<file path="src/rtl/pe_acc_seq_ctrl.sv">
// Job sequencer for the 16-input PE add tree: gates operand beats, tracks them
// through the tree pipeline, strobes the accumulator and hands off the result.
module pe_acc_seq_ctrl #(
    parameter int PIPE_LAT = 2,
    parameter int KLEN_W   = 8
) (
    input  logic              clk,
    input  logic              rst_n,
    input  logic              cmd_valid,
    output logic              cmd_ready,
    input  logic [1:0]        cmd_mode,
    input  logic [KLEN_W-1:0] cmd_klen,
    input  logic              op_valid,
    output logic              op_ready,
    input  logic              flush,
    output logic [1:0]        tree_mode_sel,
    output logic              acc_clr,
    output logic              acc_en,
    output logic              res_valid,
    input  logic              res_ready,
    output logic              busy
);

    // state   | meaning
    // S_IDLE  | waiting for a job command
    // S_RUN   | accepting operand beats into the tree
    // S_DRAIN | all beats issued, waiting for the last one to leave the tree
    // S_DONE  | accumulator holds the final result, waiting for consumer
    typedef enum logic [1:0] {S_IDLE, S_RUN, S_DRAIN, S_DONE} state_t;

    state_t              r_state;
    state_t              w_state_nxt;
    logic [1:0]          r_mode;
    logic [KLEN_W-1:0]   r_klen;
    logic [KLEN_W:0]     r_beat_cnt;
    logic [PIPE_LAT-1:0] r_pv;
    logic [PIPE_LAT-1:0] r_pf;
    logic [PIPE_LAT-1:0] r_pl;

    logic w_cmd_acc;
    logic w_op_hs;
    logic w_first;
    logic w_last;
    logic w_flush_act;
    logic w_tail_v;
    logic w_tail_f;
    logic w_tail_l;

    assign w_flush_act = flush && (r_state != S_IDLE);
    assign w_cmd_acc   = cmd_valid && (r_state == S_IDLE);
    assign w_op_hs     = op_valid && op_ready;
    // Counter is one bit wider than klen so the final compare never sees a wrap.
    assign w_first     = (r_beat_cnt == '0);
    assign w_last      = (r_beat_cnt == {1'b0, r_klen});
    assign w_tail_v    = r_pv[PIPE_LAT-1];
    assign w_tail_f    = r_pf[PIPE_LAT-1];
    assign w_tail_l    = r_pl[PIPE_LAT-1];

    always_ff @(posedge clk or negedge rst_n) begin
        if (!rst_n) begin
            r_state <= S_IDLE;
        end else begin
            r_state <= w_state_nxt;
        end
    end

    always_comb begin
        w_state_nxt = r_state;
        unique case (r_state)
            S_IDLE:  if (cmd_valid)            w_state_nxt = S_RUN;
            S_RUN:   if (w_op_hs && w_last)    w_state_nxt = S_DRAIN;
            S_DRAIN: if (w_tail_v && w_tail_l) w_state_nxt = S_DONE;
            S_DONE:  if (res_ready)            w_state_nxt = S_IDLE;
            default:                           w_state_nxt = S_IDLE;
        endcase
        if (w_flush_act) begin
            w_state_nxt = S_IDLE;
        end
    end

    always_comb begin
        cmd_ready = (r_state == S_IDLE);
        op_ready  = (r_state == S_RUN);
        res_valid = (r_state == S_DONE);
        busy      = (r_state != S_IDLE);
        acc_en    = w_tail_v;
        acc_clr   = w_tail_v && w_tail_f;
    end

    // Mantissa mode forces a single-beat job.
    always_ff @(posedge clk or negedge rst_n) begin
        if (!rst_n) begin
            r_mode <= '0;
            r_klen <= '0;
        end else if (w_cmd_acc) begin
            r_mode <= cmd_mode;
            r_klen <= cmd_mode[1] ? '0 : cmd_klen;
        end
    end

    assign tree_mode_sel = r_mode;

    always_ff @(posedge clk or negedge rst_n) begin
        if (!rst_n) begin
            r_beat_cnt <= '0;
        end else if (w_cmd_acc) begin
            r_beat_cnt <= '0;
        end else if (w_op_hs) begin
            r_beat_cnt <= r_beat_cnt + 1'b1;
        end
    end

    always_ff @(posedge clk or negedge rst_n) begin
        if (!rst_n) begin
            r_pv <= '0;
            r_pf <= '0;
            r_pl <= '0;
        end else if (w_flush_act) begin
            r_pv <= '0;
            r_pf <= '0;
            r_pl <= '0;
        end else begin
            r_pv[0] <= w_op_hs;
            r_pf[0] <= w_op_hs && w_first;
            r_pl[0] <= w_op_hs && w_last;
            for (int i = 1; i < PIPE_LAT; i++) begin
                r_pv[i] <= r_pv[i-1];
                r_pf[i] <= r_pf[i-1];
                r_pl[i] <= r_pl[i-1];
            end
        end
    end

endmodule

</file>
<file path="config.mk">
export PLATFORM = asap7
export DESIGN_NAME = pe_acc_seq_ctrl
export DESIGN_NICKNAME = d
export VERILOG_FILES = /design/src/rtl/pe_acc_seq_ctrl.sv
export SDC_FILE = /design/constraint.sdc
export NUM_CORES = 1
export LEC_CHECK = 0
export BUFFER_PORTS_ARGS = -buffer_cell BUFx4_ASAP7_75t_R
export CELL_PAD_IN_SITES_DETAIL_PLACEMENT = 0
export CELL_PAD_IN_SITES_GLOBAL_PLACEMENT = 2
export CORE_ASPECT_RATIO = 0.6
export CORE_MARGIN = 1
export CORE_UTILIZATION = 34
export CORNER = WC
export CTS_CLUSTER_SIZE = 10
export DETAILED_ROUTE_END_ITERATION = 7
export PLACE_DENSITY_LB_ADDON = 0.15
export SETUP_SLACK_MARGIN = 5.0
export SYNTH_ARGS = -nofsm -noshare
export SYNTH_HDL_FRONTEND = slang
export SYNTH_SLANG_ARGS = --single-unit
</file>
<file path="constraint.sdc">
# times in ps, capacitances in fF
create_clock -name clk -period 415 [get_ports clk]
set_input_delay 83 -clock clk [delete_from_list [all_inputs] [get_ports clk]]
set_output_delay 83 -clock clk [all_outputs]
set_load 5 [all_outputs]
</file>
-- Word level (Yosys, flattened, before mapping)
Cells that the tools add are included.
- bits in registers: 27
- muxes and demuxes: 12
- reduce and logical (&&, ||, !) cells: 12
- equal/unequal tests: 8
- add/subtract/negate cells: 1
- operator list (operator ; number):
    2-to-1 mux 9 bit ; 2
    2-to-1 mux 2 bit ; 8
    adder 9 x 1 -> 9 bit (second input constant) ; 1
    equality test 9 x 8 -> 1 bit ; 1
    logical NOT 9 bit ; 1
    2-to-1 mux 8 bit ; 1
    case mux 2 bit (4 select lines) ; 1
    logical AND 1 bit ; 7
    != test 3 x 1 -> 1 bit (second input constant) ; 2
    equality test 2 bit (second input constant) ; 2
    AND reduction 4 bit ; 1
    nonzero test 2 bit ; 2
    != test 3 x 2 -> 1 bit (second input constant) ; 1
    != test 3 bit (second input constant) ; 1
    equality test 2 x 1 -> 1 bit (second input constant) ; 1
    logical NOT 2 bit ; 1

-- Depth between registers and ports, before layout
Gate-level depths: netlist of the first run.
- depth in word-level cells: 6
- mapped depth: 7
- gate-level depth less buffers: 5

-- Worst setup path after synthesis of the first run
Ideal clock, no wire load.
- kind: reg-to-reg
- start point: register r_beat_cnt[0]
- end point: register r_beat_cnt[8]
- setup time: 33.3 ps
- data required time: 381.7 ps
- cell stages (with the launch flop): 6
- buffers on the path: 0
- arrival: 446.7 ps
- period minus slack after synthesis: 480.0 ps
- slack: -65.0 ps
- cell sequence: DFFASRHQNx1 OR3x1 OR5x2 OR5x1 XOR2x2 AND2x4
- word-level cells in the longest chain between the ends: 3
- ends and longest elaborated chain (element ; RTL line ; text):
    start, declared ; 35 ; logic [KLEN_W:0] r_beat_cnt;
    start signal, assigned ; 109 ; r_beat_cnt <= r_beat_cnt + 1'b1;
    adder 9 x 1 -> 9 bit ; 109 ;
    2-to-1 mux 9 bit ; 108 ; end else if (w_op_hs) begin
    2-to-1 mux 9 bit ; 106 ; end else if (w_cmd_acc) begin
No other way between the ends. The select of a mux whose other input is x is not followed.
A chain may end at the register's enable or synchronous reset.

-- Worst setup path in the final report of the first run
- start point: register r_beat_cnt[1]
- end point: register r_beat_cnt[8]
The elaborated chain is that of the path after synthesis.

==> results.sh, run 1 <==
export IMPL_status="finished with violations"
export IMPL_violations="setup timing"
export IMPL_route_detailed_drc=0
export IMPL_grt_max_degree=28
export IMPL_synth_main_ff_cell="DFFASRHQNx1"
export IMPL_rsz0062_at_grt="true"
export IMPL_max_slew_margin_pct=66.2
export IMPL_io_pins=24
export IMPL_io_buffers=23
export IMPL_yosysWarningCount=1
export IMPL_cts_tree="built"
export IMPL_drt_iter0_markers=61
export IMPL_max_cap_violations=0
export IMPL_crit_required_ps=477
export IMPL_grtUsageTotal_pct=5.53
export IMPL_p_per_area_nw_per_um2=8850
export IMPL_clkTransAtPathRegs_ps=77
export IMPL_vias_per_cell=6.06
export IMPL_peakVddDrop_v=0.00310
export IMPL_num_rows=21
export IMPL_hp_class="in2reg"
export IMPL_place_gp_congestion=0.517
export IMPL_synth_area_per_cell_sq_um=0.147
export IMPL_final_setup_worst_slack_ps=-3.99
export IMPL_cts_sinks=27
export IMPL_clock_root_buffer="BUFx2"
export IMPL_end_kind="flop"
export IMPL_hold_viol_final=0
export IMPL_die_h_microns=7.98
export IMPL_critPathMaxFanout=3
export IMPL_drv_slew=0
export IMPL_vias=1496
export IMPL_syn_area_sq_um=20.3
export IMPL_synth_top_area_share_pct=50.5
export IMPL_ff2ff_path_depth=5
export IMPL_dieArea_sq_um=95.5
export IMPL_grt_ovfl_total=0
export IMPL_die_w_microns=12.0
export IMPL_diodes=0
export IMPL_antenna_left=0
export IMPL_max_clock_freq_mhz=2390
export IMPL_leakage_nw=278
export IMPL_finClkSkew_ps=9.30
export IMPL_synth_cell_types=29
export IMPL_synth_most_common_cell="DFFASRHQNx1"
export IMPL_final_nets=222
export IMPL_reg2reg_slack_ps=-4
export IMPL_h_tree_depth=1
export IMPL_synth_top_cells_by_count="DFFASRHQNx1, INVx1, AND3x1"
export IMPL_area_growth_pct=31.6
export IMPL_r2r_end="r_beat_cnt[8]$_DFFE_PN0P_"
export IMPL_wl_per_cell_microns=1.66
export IMPL_p_total_uw=236
export IMPL_start_util_pct=36.0
export IMPL_startpoint_type="flop"
export IMPL_ys_seq_area_share_pct=50.5
export IMPL_syn_inst=138
export IMPL_worstSkewPairLatency_ps=81
export IMPL_grt_pass1_wl_microns=672
export IMPL_cp_data_arrival_time_ps=481
export IMPL_first_pass_iters=3
export IMPL_final_util_pct=47.3
export IMPL_fill_cells=300
export IMPL_endpoint="r_beat_cnt[8]$_DFFE_PN0P_"
export IMPL_setup_viol_count_final=2
export IMPL_drive_gt1_share_pct=36.6
export IMPL_yosys_area_top_type="DFFASRHQNx1"
export IMPL_grt_pass1_vias=1395
export IMPL_finalCriticalPeriod_ps=419
export IMPL_ys_ff_latch=27
export IMPL_critical_path_startpoint="r_beat_cnt[1]$_DFFE_PN0P_"
export IMPL_period_share_pct=101
export IMPL_cts_buffers=3
export IMPL_wl_microns=411
export IMPL_critical_path_class="reg2reg"
export IMPL_cts_buffer_depth=2
export IMPL_tightestPinTransition_ps=108
export IMPL_synthTopCellsByArea="DFFASRHQNx1, AND3x1, AO21x1"
export IMPL_dpl_hpwl_microns=305
export IMPL_core_area_sq_um=56.3
export IMPL_async_flop_share_pct=100
export IMPL_r2r_start="r_beat_cnt[1]$_DFFE_PN0P_"
==> power breakdown <==
group          switching (mW)  internal [mW]
registers             0.00999         0.0701
logic                  0.0634         0.0658
clock network          0.0194        0.00701
==> cell families after synthesis <==
family	synth area share, %
xor+xnor	5.54
buf+inv	8.13
flops	50.5
simple gates	24.0
other cells	0.216
compound gates	11.6
==> what timing repair did <==
action / 4_1_cts / 5_1_grt
pin swaps: 0 / 3
setup buffers: 6 / 2
hold buffers: 0 / 1
setup endpoints to repair: 5 / 6
resized for setup: 8 / 6
hold endpoints to repair: 0 / 1
==> area by class of cell <==
| class | instances | area [sq um] | area share [%] |
|---|---|---|---|
| clock buffers | 3 | 0.219 | 0.820 |
| repair buffers | 44 | 4.18 | 15.7 |
| well taps | 42 | 1.22 | 4.59 |
| multi-input cells | 81 | 8.51 | 31.9 |
| inverters | 22 | 1.02 | 3.83 |
| clock inverters | 1 | 0.0875 | 0.328 |
| tie cells | 27 | 1.18 | 4.43 |
| flip-flops and latches | 27 | 10.2 | 38.4 |
==> sequential cells by signal, indices dropped and copies added (netlist names) <==
register,count
r_beat_cnt,9
r_klen,8
r_pf,2
r_pl,2
r_pv,2
r_state,2
tree_mode_sel,2
==> metal layers <==
layer  routed length [microns]  vias up  global-route usage (%)
M1                           -      563                       -
M7                           0        -                       0
M5                          17        0                    2.12
M3                         170       80                    9.01
M6                           0        0                       0
M2                         189      838                    14.8
M4                          33       15                    1.64
==> through the flow <==
stage                     setup slack (ps)  hold WS [ps]  cell area (sq um)  std cells  TNS [ps]
after floorplan                      -42.2          54.8               21.5        164     -68.3
after global placement                7.19          76.4               25.4        234         0
after detailed placement           -0.0323          77.5               25.4        234   -0.0323
after CTS                           -0.929          2.85               26.2        244    -0.929
after global routing                 -11.9          8.99               26.7        247     -22.8
final                                -3.99          13.4               26.7        247     -4.61
==> critical path, cell delays in order (launching register included) <==
cell and delay [ps]:
DFFASRHQNx1 110, OR3x1 53, OR5x2 85, OR5x1 72, XOR2x2 55, AND2x4 26
==> cell usage in the layout, fill, tap and decap left out, drive strengths merged <==
master / count
AND2: 8
AO21: 11
TIEHI: 27
BUF: 47
OA222: 1
AND3: 16
OA211: 2
OR5: 2
AO221: 2
DFFASRHQN: 27
XNOR2: 3
NAND2: 5
NOR2: 7
AOI21: 1
XOR2: 4
OA21: 1
AND4: 4
NAND3: 1
INV: 23
OR4: 2
OAI21: 4
OR3: 7
==> how the worst min path moves through the flow <==
stage	startpoint	end	slack (ps)	cells past startpoint
2_1_floorplan	rst_n	r_beat_cnt[0]$_DFFE_PN0P_	55	0
3_3_place_gp	r_pf[0]$_DFF_PN0_	r_pf[1]$_DFF_PN0_	76	1
5_1_grt	flush	r_state[1]$_DFFE_PN0P_	9	2
3_5_place_dp	r_pf[0]$_DFF_PN0_	r_pf[1]$_DFF_PN0_	78	1
4_1_cts	rst_n	r_beat_cnt[1]$_DFFE_PN0P_	3	1
6_report	flush	r_state[1]$_DFFE_PN0P_	13	2
No activity file was read; power rests on OpenSTA's default activity.
==> run 2: changes to the inputs <==
--- a/config.mk
+++ b/config.mk
@@ -15,6 +15,7 @@
 export CTS_CLUSTER_SIZE = 10
 export DETAILED_ROUTE_END_ITERATION = 7
 export PLACE_DENSITY_LB_ADDON = 0.15
+export RECOVER_POWER = 100
 export SETUP_SLACK_MARGIN = 5.0
 export SYNTH_ARGS = -nofsm -noshare
 export SYNTH_HDL_FRONTEND = slang
==> results.sh, run 2 (same netlist as run 1, synthesis figures left out) <==
export IMPL_hp_start="flush"
export IMPL_grt_pass1_vias=1395
export IMPL_finalCriticalPeriod_ps=419
export IMPL_crit_required_ps=477
export IMPL_power_frac_comb_pct=54.8
export IMPL_largest_register_ffs=9
export IMPL_pwr_share_seq_pct=34.0
export IMPL_rsz0062_at_grt="true"
export IMPL_fin_tns_setup_ps=-4.61
export IMPL_vias_per_cell=6.05
export IMPL_worstSkewPairLatency_ps=81
export IMPL_diodes=0
export IMPL_clock_root_buffer="BUFx2"
export IMPL_swShare_pct=39.3
export IMPL_drv_slew=0
export IMPL_ff2ff_path_depth=5
export IMPL_start_util_pct=36.0
export IMPL_p_per_area_nw_per_um2=8850
export IMPL_grtUsageTotal_pct=5.53
export IMPL_cts_buffers=3
export IMPL_finClkSkew_ps=9.33
export IMPL_grt_ovfl_total=0
export IMPL_top_register="r_beat_cnt"
export IMPL_route_detailed_drc=0
export IMPL_clkTransAtPathRegs_ps=77
export IMPL_critical_path_class="reg2reg"
export IMPL_cpLargestDelayFamily="simple AND/OR/NAND/NOR gates"
export IMPL_power_frac_clock_pct=11.2
export IMPL_critPathMaxFanout=3
export IMPL_cts_tree="built"
export IMPL_end_kind="flop"
export IMPL_drive_gt1_share_pct=36.6
export IMPL_internal_power_uw=143
export IMPL_setup_viol_count_final=2
export IMPL_drt_iter0_markers=61
export IMPL_wl_microns=411
export IMPL_status="finished with violations"
export IMPL_io_pins=24
export IMPL_reg2reg_slack_ps=-4
export IMPL_h_tree_depth=1
export IMPL_core_area_sq_um=56.3
export IMPL_hold_viol_final=0
export IMPL_min_to="r_state[1]$_DFFE_PN0P_"
export IMPL_die_w_microns=12.0
export IMPL_antenna_left=0
export IMPL_final_setup_worst_slack_ps=-3.99
export IMPL_wl_m2_microns=189
export IMPL_place_gp_congestion=0.517
export IMPL_max_cap_violations=0
export IMPL_leakage_nw=276
export IMPL_first_pass_iters=3
export IMPL_p_sw_uw=92.7
export IMPL_vias=1494
export IMPL_critical_path_max_stage_delay_ps=110
export IMPL_dpl_hpwl_microns=305
export IMPL_startpoint_type="flop"
export IMPL_cp_data_arrival_time_ps=481
export IMPL_peakVddDrop_v=0.00310
export IMPL_wl_per_cell_microns=1.66
export IMPL_cts_buffer_depth=2
export IMPL_path_buf_inv=0
export IMPL_period_share_pct=101
export IMPL_num_rows=21
export IMPL_holdPathStages=2
export IMPL_hp_class="in2reg"
export IMPL_critPathSlowestCell="DFFASRHQNx1"
export IMPL_r2r_start="r_beat_cnt[1]$_DFFE_PN0P_"
export IMPL_p_total_uw=236
export IMPL_dr_wl_m4_microns=33
export IMPL_final_cell_mix="DFFASRHQNx1, TIEHIx1, BUFx2"
export IMPL_grt_max_degree=28
export IMPL_tightestPinTransition_ps=187
export IMPL_path_depth=5
export IMPL_max_clock_freq_mhz=2390
export IMPL_max_slew_margin_pct=41.6
export IMPL_dieArea_sq_um=95.5
export IMPL_cp_cell_sequence="OR3x1, OR5x2, OR5x1, XOR2x2, AND2x4"
export IMPL_io_buffers=23
export IMPL_route_m3_wl_microns=170
export IMPL_die_h_microns=7.98
export IMPL_r2r_end="r_beat_cnt[8]$_DFFE_PN0P_"
export IMPL_final_nets=222
export IMPL_violations="setup timing"
export IMPL_cts_sinks=27
export IMPL_area_growth_pct=31.4
export IMPL_largestRegisters="r_beat_cnt: 9 flops, r_klen: 8 flops"
export IMPL_grt_pass1_wl_microns=672
[run 2: changes by cell type in the layout (fill, tap and decap cells not counted)]
cell / change
BUFx2: +2
BUFx3: -1
BUFx4: -1
[run 2: routing by layer]
| layer | track usage [%] | vias up | part of all wire [%] |
|---|---|---|---|
| M1 | - | 563 | - |
| M2 | 14.8 | 838 | 46 |
| M3 | 9.01 | 78 | 41 |
| M4 | 1.64 | 15 | 8.0 |
| M5 | 2.12 | 0 | 4.1 |
| M6 | 0 | 0 | 0 |
| M7 | 0 | - | 0 |
[run 2: timing repair]
item / in CTS / in global routing
endpoints found under the setup margin: 5 / 6
cloned: 0 / 0
hold buffers: 0 / 1
setup buffers: 6 / 2
resized for setup: 8 / 6
pin swaps: 0 / 3
hold endpoints to repair: 0 / 1
[run 2: cell type report]
class                   instances  area [sq um]
fillers                       302          29.7
inverters                      22          1.02
clock buffers                   3         0.219
clock inverters                 1        0.0875
flip-flops and latches         27          10.2
well taps                      42          1.22
tie cells                      27          1.18
multi-input cells              81          8.51
repair buffers                 44          4.14
[run 2: worst max path at each step]
stage	endpoint	from	slack (ps)
6_report	r_beat_cnt[8]$_DFFE_PN0P_	r_beat_cnt[1]$_DFFE_PN0P_	-4
5_1_grt	r_beat_cnt[6]$_DFFE_PN0P_	r_beat_cnt[1]$_DFFE_PN0P_	-12
3_3_place_gp	r_beat_cnt[6]$_DFFE_PN0P_	r_beat_cnt[0]$_DFFE_PN0P_	7
2_1_floorplan	r_beat_cnt[8]$_DFFE_PN0P_	r_beat_cnt[0]$_DFFE_PN0P_	-42
3_5_place_dp	r_beat_cnt[6]$_DFFE_PN0P_	r_beat_cnt[1]$_DFFE_PN0P_	-0.03
4_1_cts	r_beat_cnt[8]$_DFFE_PN0P_	r_beat_cnt[1]$_DFFE_PN0P_	-0.9
[run 2: power groups by stage]
| stage | combinational (mW) | clock, mW | sequential, mW |
|---|---|---|---|
| floorplan | 0.0908 | 0 | 0.0816 |
| global placement | 0.118 | 0 | 0.0816 |
| detailed placement | 0.119 | 0 | 0.0817 |
| CTS | 0.125 | 0.0271 | 0.0802 |
| global route | 0.135 | 0.0285 | 0.0813 |
| finish | 0.129 | 0.0264 | 0.0801 |
[run 2: stage by stage]
step	utilization, %	area, sq um	setup slack, ps	std cells	hold slack (ps)
after detailed placement	45.0	25.4	-0.0323	234	77.5
after global routing	47.3	26.6	-11.9	247	8.99
after floorplan	-	21.5	-42.2	164	54.8
final	47.3	26.6	-3.99	247	13.5
after global placement	45.0	25.4	7.19	234	76.4
after CTS	46.6	26.2	-0.929	244	2.85
==> run 3: changes to the inputs <==
--- a/config.mk
+++ b/config.mk
@@ -8,7 +8,6 @@
 export BUFFER_PORTS_ARGS = -buffer_cell BUFx4_ASAP7_75t_R
 export CELL_PAD_IN_SITES_DETAIL_PLACEMENT = 0
 export CELL_PAD_IN_SITES_GLOBAL_PLACEMENT = 2
-export CORE_ASPECT_RATIO = 0.6
 export CORE_MARGIN = 1
 export CORE_UTILIZATION = 34
 export CORNER = WC
==> results.sh, run 3 (same netlist as run 1, synthesis figures left out) <==
export IMPL_antenna_left=0
export IMPL_whs_ps=19.5
export IMPL_internal_power_uw=137
export IMPL_grt_pass1_vias=1460
export IMPL_leakage_nw=259
export IMPL_num_rows=28
export IMPL_end_kind="flop"
export IMPL_swShare_pct=39.0
export IMPL_critPathSlowestCell="DFFASRHQNx1"
export IMPL_placed_cells=249
export IMPL_ff2ff_path_depth=5
export IMPL_setup_viol_count_final=2
export IMPL_place_gp_congestion=0.530
export IMPL_critPathMaxFanout=4
export IMPL_tightestPinTransition_ps=184
export IMPL_cp_cell_sequence="OR3x1, OR5x2, OR5x1, XOR2x2, AND2x4"
export IMPL_pwr_share_seq_pct=34.8
export IMPL_largest_register_ffs=9
export IMPL_period_share_pct=102
export IMPL_finish_instance_area_sq_um=26.3
export IMPL_final_cell_mix="DFFASRHQNx1, TIEHIx1, BUFx4"
export IMPL_power_frac_comb_pct=53.9
export IMPL_io_buffers=23
export IMPL_violations="setup timing"
export IMPL_holdPathStages=2
export IMPL_cp_data_arrival_time_ps=476
export IMPL_core_area_sq_um=58.0
export IMPL_final_nets=217
export IMPL_critical_path_max_stage_delay_ps=107
export IMPL_dieArea_sq_um=94.5
export IMPL_p_sw_uw=87.9
export IMPL_cpLargestDelayFamily="simple AND/OR/NAND/NOR gates"
export IMPL_path_buf_inv=0
export IMPL_route_detailed_drc=0
export IMPL_max_slew_margin_pct=42.4
export IMPL_hold_viol_final=0
export IMPL_diodes=0
export IMPL_die_w_microns=9.72
export IMPL_placed_area_sq_um=25.8
export IMPL_grtUsageTotal_pct=5.25
export IMPL_clkTransAtPathRegs_ps=70
export IMPL_max_cap_violations=0
export IMPL_drive_gt1_share_pct=34.5
export IMPL_first_pass_iters=3
export IMPL_cts_buffers=3
export IMPL_rsz0062_at_grt="true"
export IMPL_vias=1431
export IMPL_grt_ovfl_total=0
export IMPL_finClkSkew_ps=7.43
export IMPL_r2r_end="r_beat_cnt[8]$_DFFE_PN0P_"
export IMPL_largestRegisters="r_beat_cnt: 9 flops, r_klen: 8 flops"
export IMPL_hp_class="in2reg"
export IMPL_worstSkewPairLatency_ps=76
export IMPL_h_tree_depth=1
export IMPL_final_util_pct=45.4
export IMPL_area_growth_pct=29.8
export IMPL_finalCriticalPeriod_ps=424
export IMPL_wl_per_cell_microns=1.49
export IMPL_drv_slew=0
export IMPL_top_register="r_beat_cnt"
export IMPL_crit_required_ps=467
export IMPL_io_pins=24
export IMPL_start_util_pct=35.0
export IMPL_cts_tree="built"
export IMPL_max_clock_freq_mhz=2360
export IMPL_layoutNonFillerInstCount=256
export IMPL_p_per_area_nw_per_um2=8570
export IMPL_clock_root_buffer="BUFx2"
export IMPL_final_setup_worst_slack_ps=-9.01
export IMPL_r2r_start="r_beat_cnt[0]$_DFFE_PN0P_"
export IMPL_m4_usage_pct=1.31
export IMPL_cts_buffer_depth=2
export IMPL_min_to="r_state[1]$_DFFE_PN0P_"
export IMPL_m3_usage_pct=10.5
export IMPL_cts_sinks=27
export IMPL_m2_usage_pct=11.4
export IMPL_vias_per_cell=5.59
export IMPL_startpoint_type="flop"
export IMPL_critical_path_class="reg2reg"
export IMPL_reg2reg_slack_ps=-9
export IMPL_hp_start="flush"
export IMPL_die_h_microns=9.72
export IMPL_wl_microns=382
export IMPL_status="finished with violations"
export IMPL_power_frac_clock_pct=11.3
export IMPL_peakVddDrop_v=0.00188
export IMPL_grt_max_degree=28
export IMPL_grt_busiest_layer="M2"
export IMPL_dpl_hpwl_microns=289
export IMPL_drt_iter0_markers=65
export IMPL_grt_pass1_wl_microns=650
-- run 3: cell types whose count changed in the layout (fill, tap and decap cells not counted) --
cell	delta
NOR2x2	-1
INVx4	-1
BUFx2	-2
BUFx4	+2
NOR2x1	+1
AND2x2	+1
BUFx6f	-4
AND2x4	-1
-- run 3: worst reg2reg max path, stage by stage, from the launching register on --
cell and delay, ps:
DFFASRHQNx1 107, OR3x1 53, OR5x2 88, OR5x1 72, XOR2x2 55, AND2x4 26
-- run 3: stage by stage --
step	TNS (ps)	setup WS, ps	power [mW]
2_1_floorplan	-68.3	-42.2	0.172
3_3_place_gp	0	5.39	0.198
3_5_place_dp	0	2.26	0.199
4_1_cts	-8.51	-7.42	0.227
5_1_grt	-46.1	-18.8	0.235
6_report	-12.8	-9.01	0.226
-- run 3: repair_timing --
| action | 4_1_cts | 5_1_grt |
|---|---|---|
| setup buffers | 3 | 0 |
| endpoints found under the hold margin | 0 | 0 |
| hold buffers | 0 | 0 |
| setup endpoints to repair | 5 | 5 |
| gates resized for setup | 3 | 1 |
| pin swaps | 0 | 1 |
| cloned | 0 | 0 |
-- run 3: worst max path at each step --
| stage | end | depth (start not counted) | startpoint | slack, ps |
|---|---|---|---|---|
| 3_5_place_dp | r_beat_cnt[8]$_DFFE_PN0P_ | 5 | r_beat_cnt[1]$_DFFE_PN0P_ | 2 |
| 5_1_grt | r_beat_cnt[8]$_DFFE_PN0P_ | 5 | r_beat_cnt[1]$_DFFE_PN0P_ | -19 |
| 2_1_floorplan | r_beat_cnt[8]$_DFFE_PN0P_ | 5 | r_beat_cnt[0]$_DFFE_PN0P_ | -42 |
| 4_1_cts | r_beat_cnt[8]$_DFFE_PN0P_ | 5 | r_beat_cnt[0]$_DFFE_PN0P_ | -7 |
| 6_report | r_beat_cnt[8]$_DFFE_PN0P_ | 5 | r_beat_cnt[0]$_DFFE_PN0P_ | -9 |
| 3_3_place_gp | r_beat_cnt[8]$_DFFE_PN0P_ | 5 | r_beat_cnt[0]$_DFFE_PN0P_ | 5 |
-- run 3: final cells by class --
class                           count  area [sq um]
Inverter                           22          1.02
Fill cell                         317          31.7
Clock buffer                        4         0.292
Tie cell                           27          1.18
Multi-Input combinational cell     81          8.40
Sequential cell                    27          10.2
Tap cell                           56          1.63
Timing Repair Buffer               39          3.54
-- run 3: power by group through the flow --
stage               registers (mW)  clock network [mW]  logic [mW]
floorplan                   0.0816                   0      0.0908
global placement            0.0808                   0       0.117
detailed placement          0.0810                   0       0.118
CTS                         0.0788              0.0261       0.122
global route                0.0801              0.0275       0.127
finish                      0.0786              0.0254       0.122
-- run 3: routing by layer --
layer,routed length (microns),share of wire (%)
M3,192,50
M5,20,5.2
M7,0,0
M4,22,5.8
M6,0,0
M2,146,38
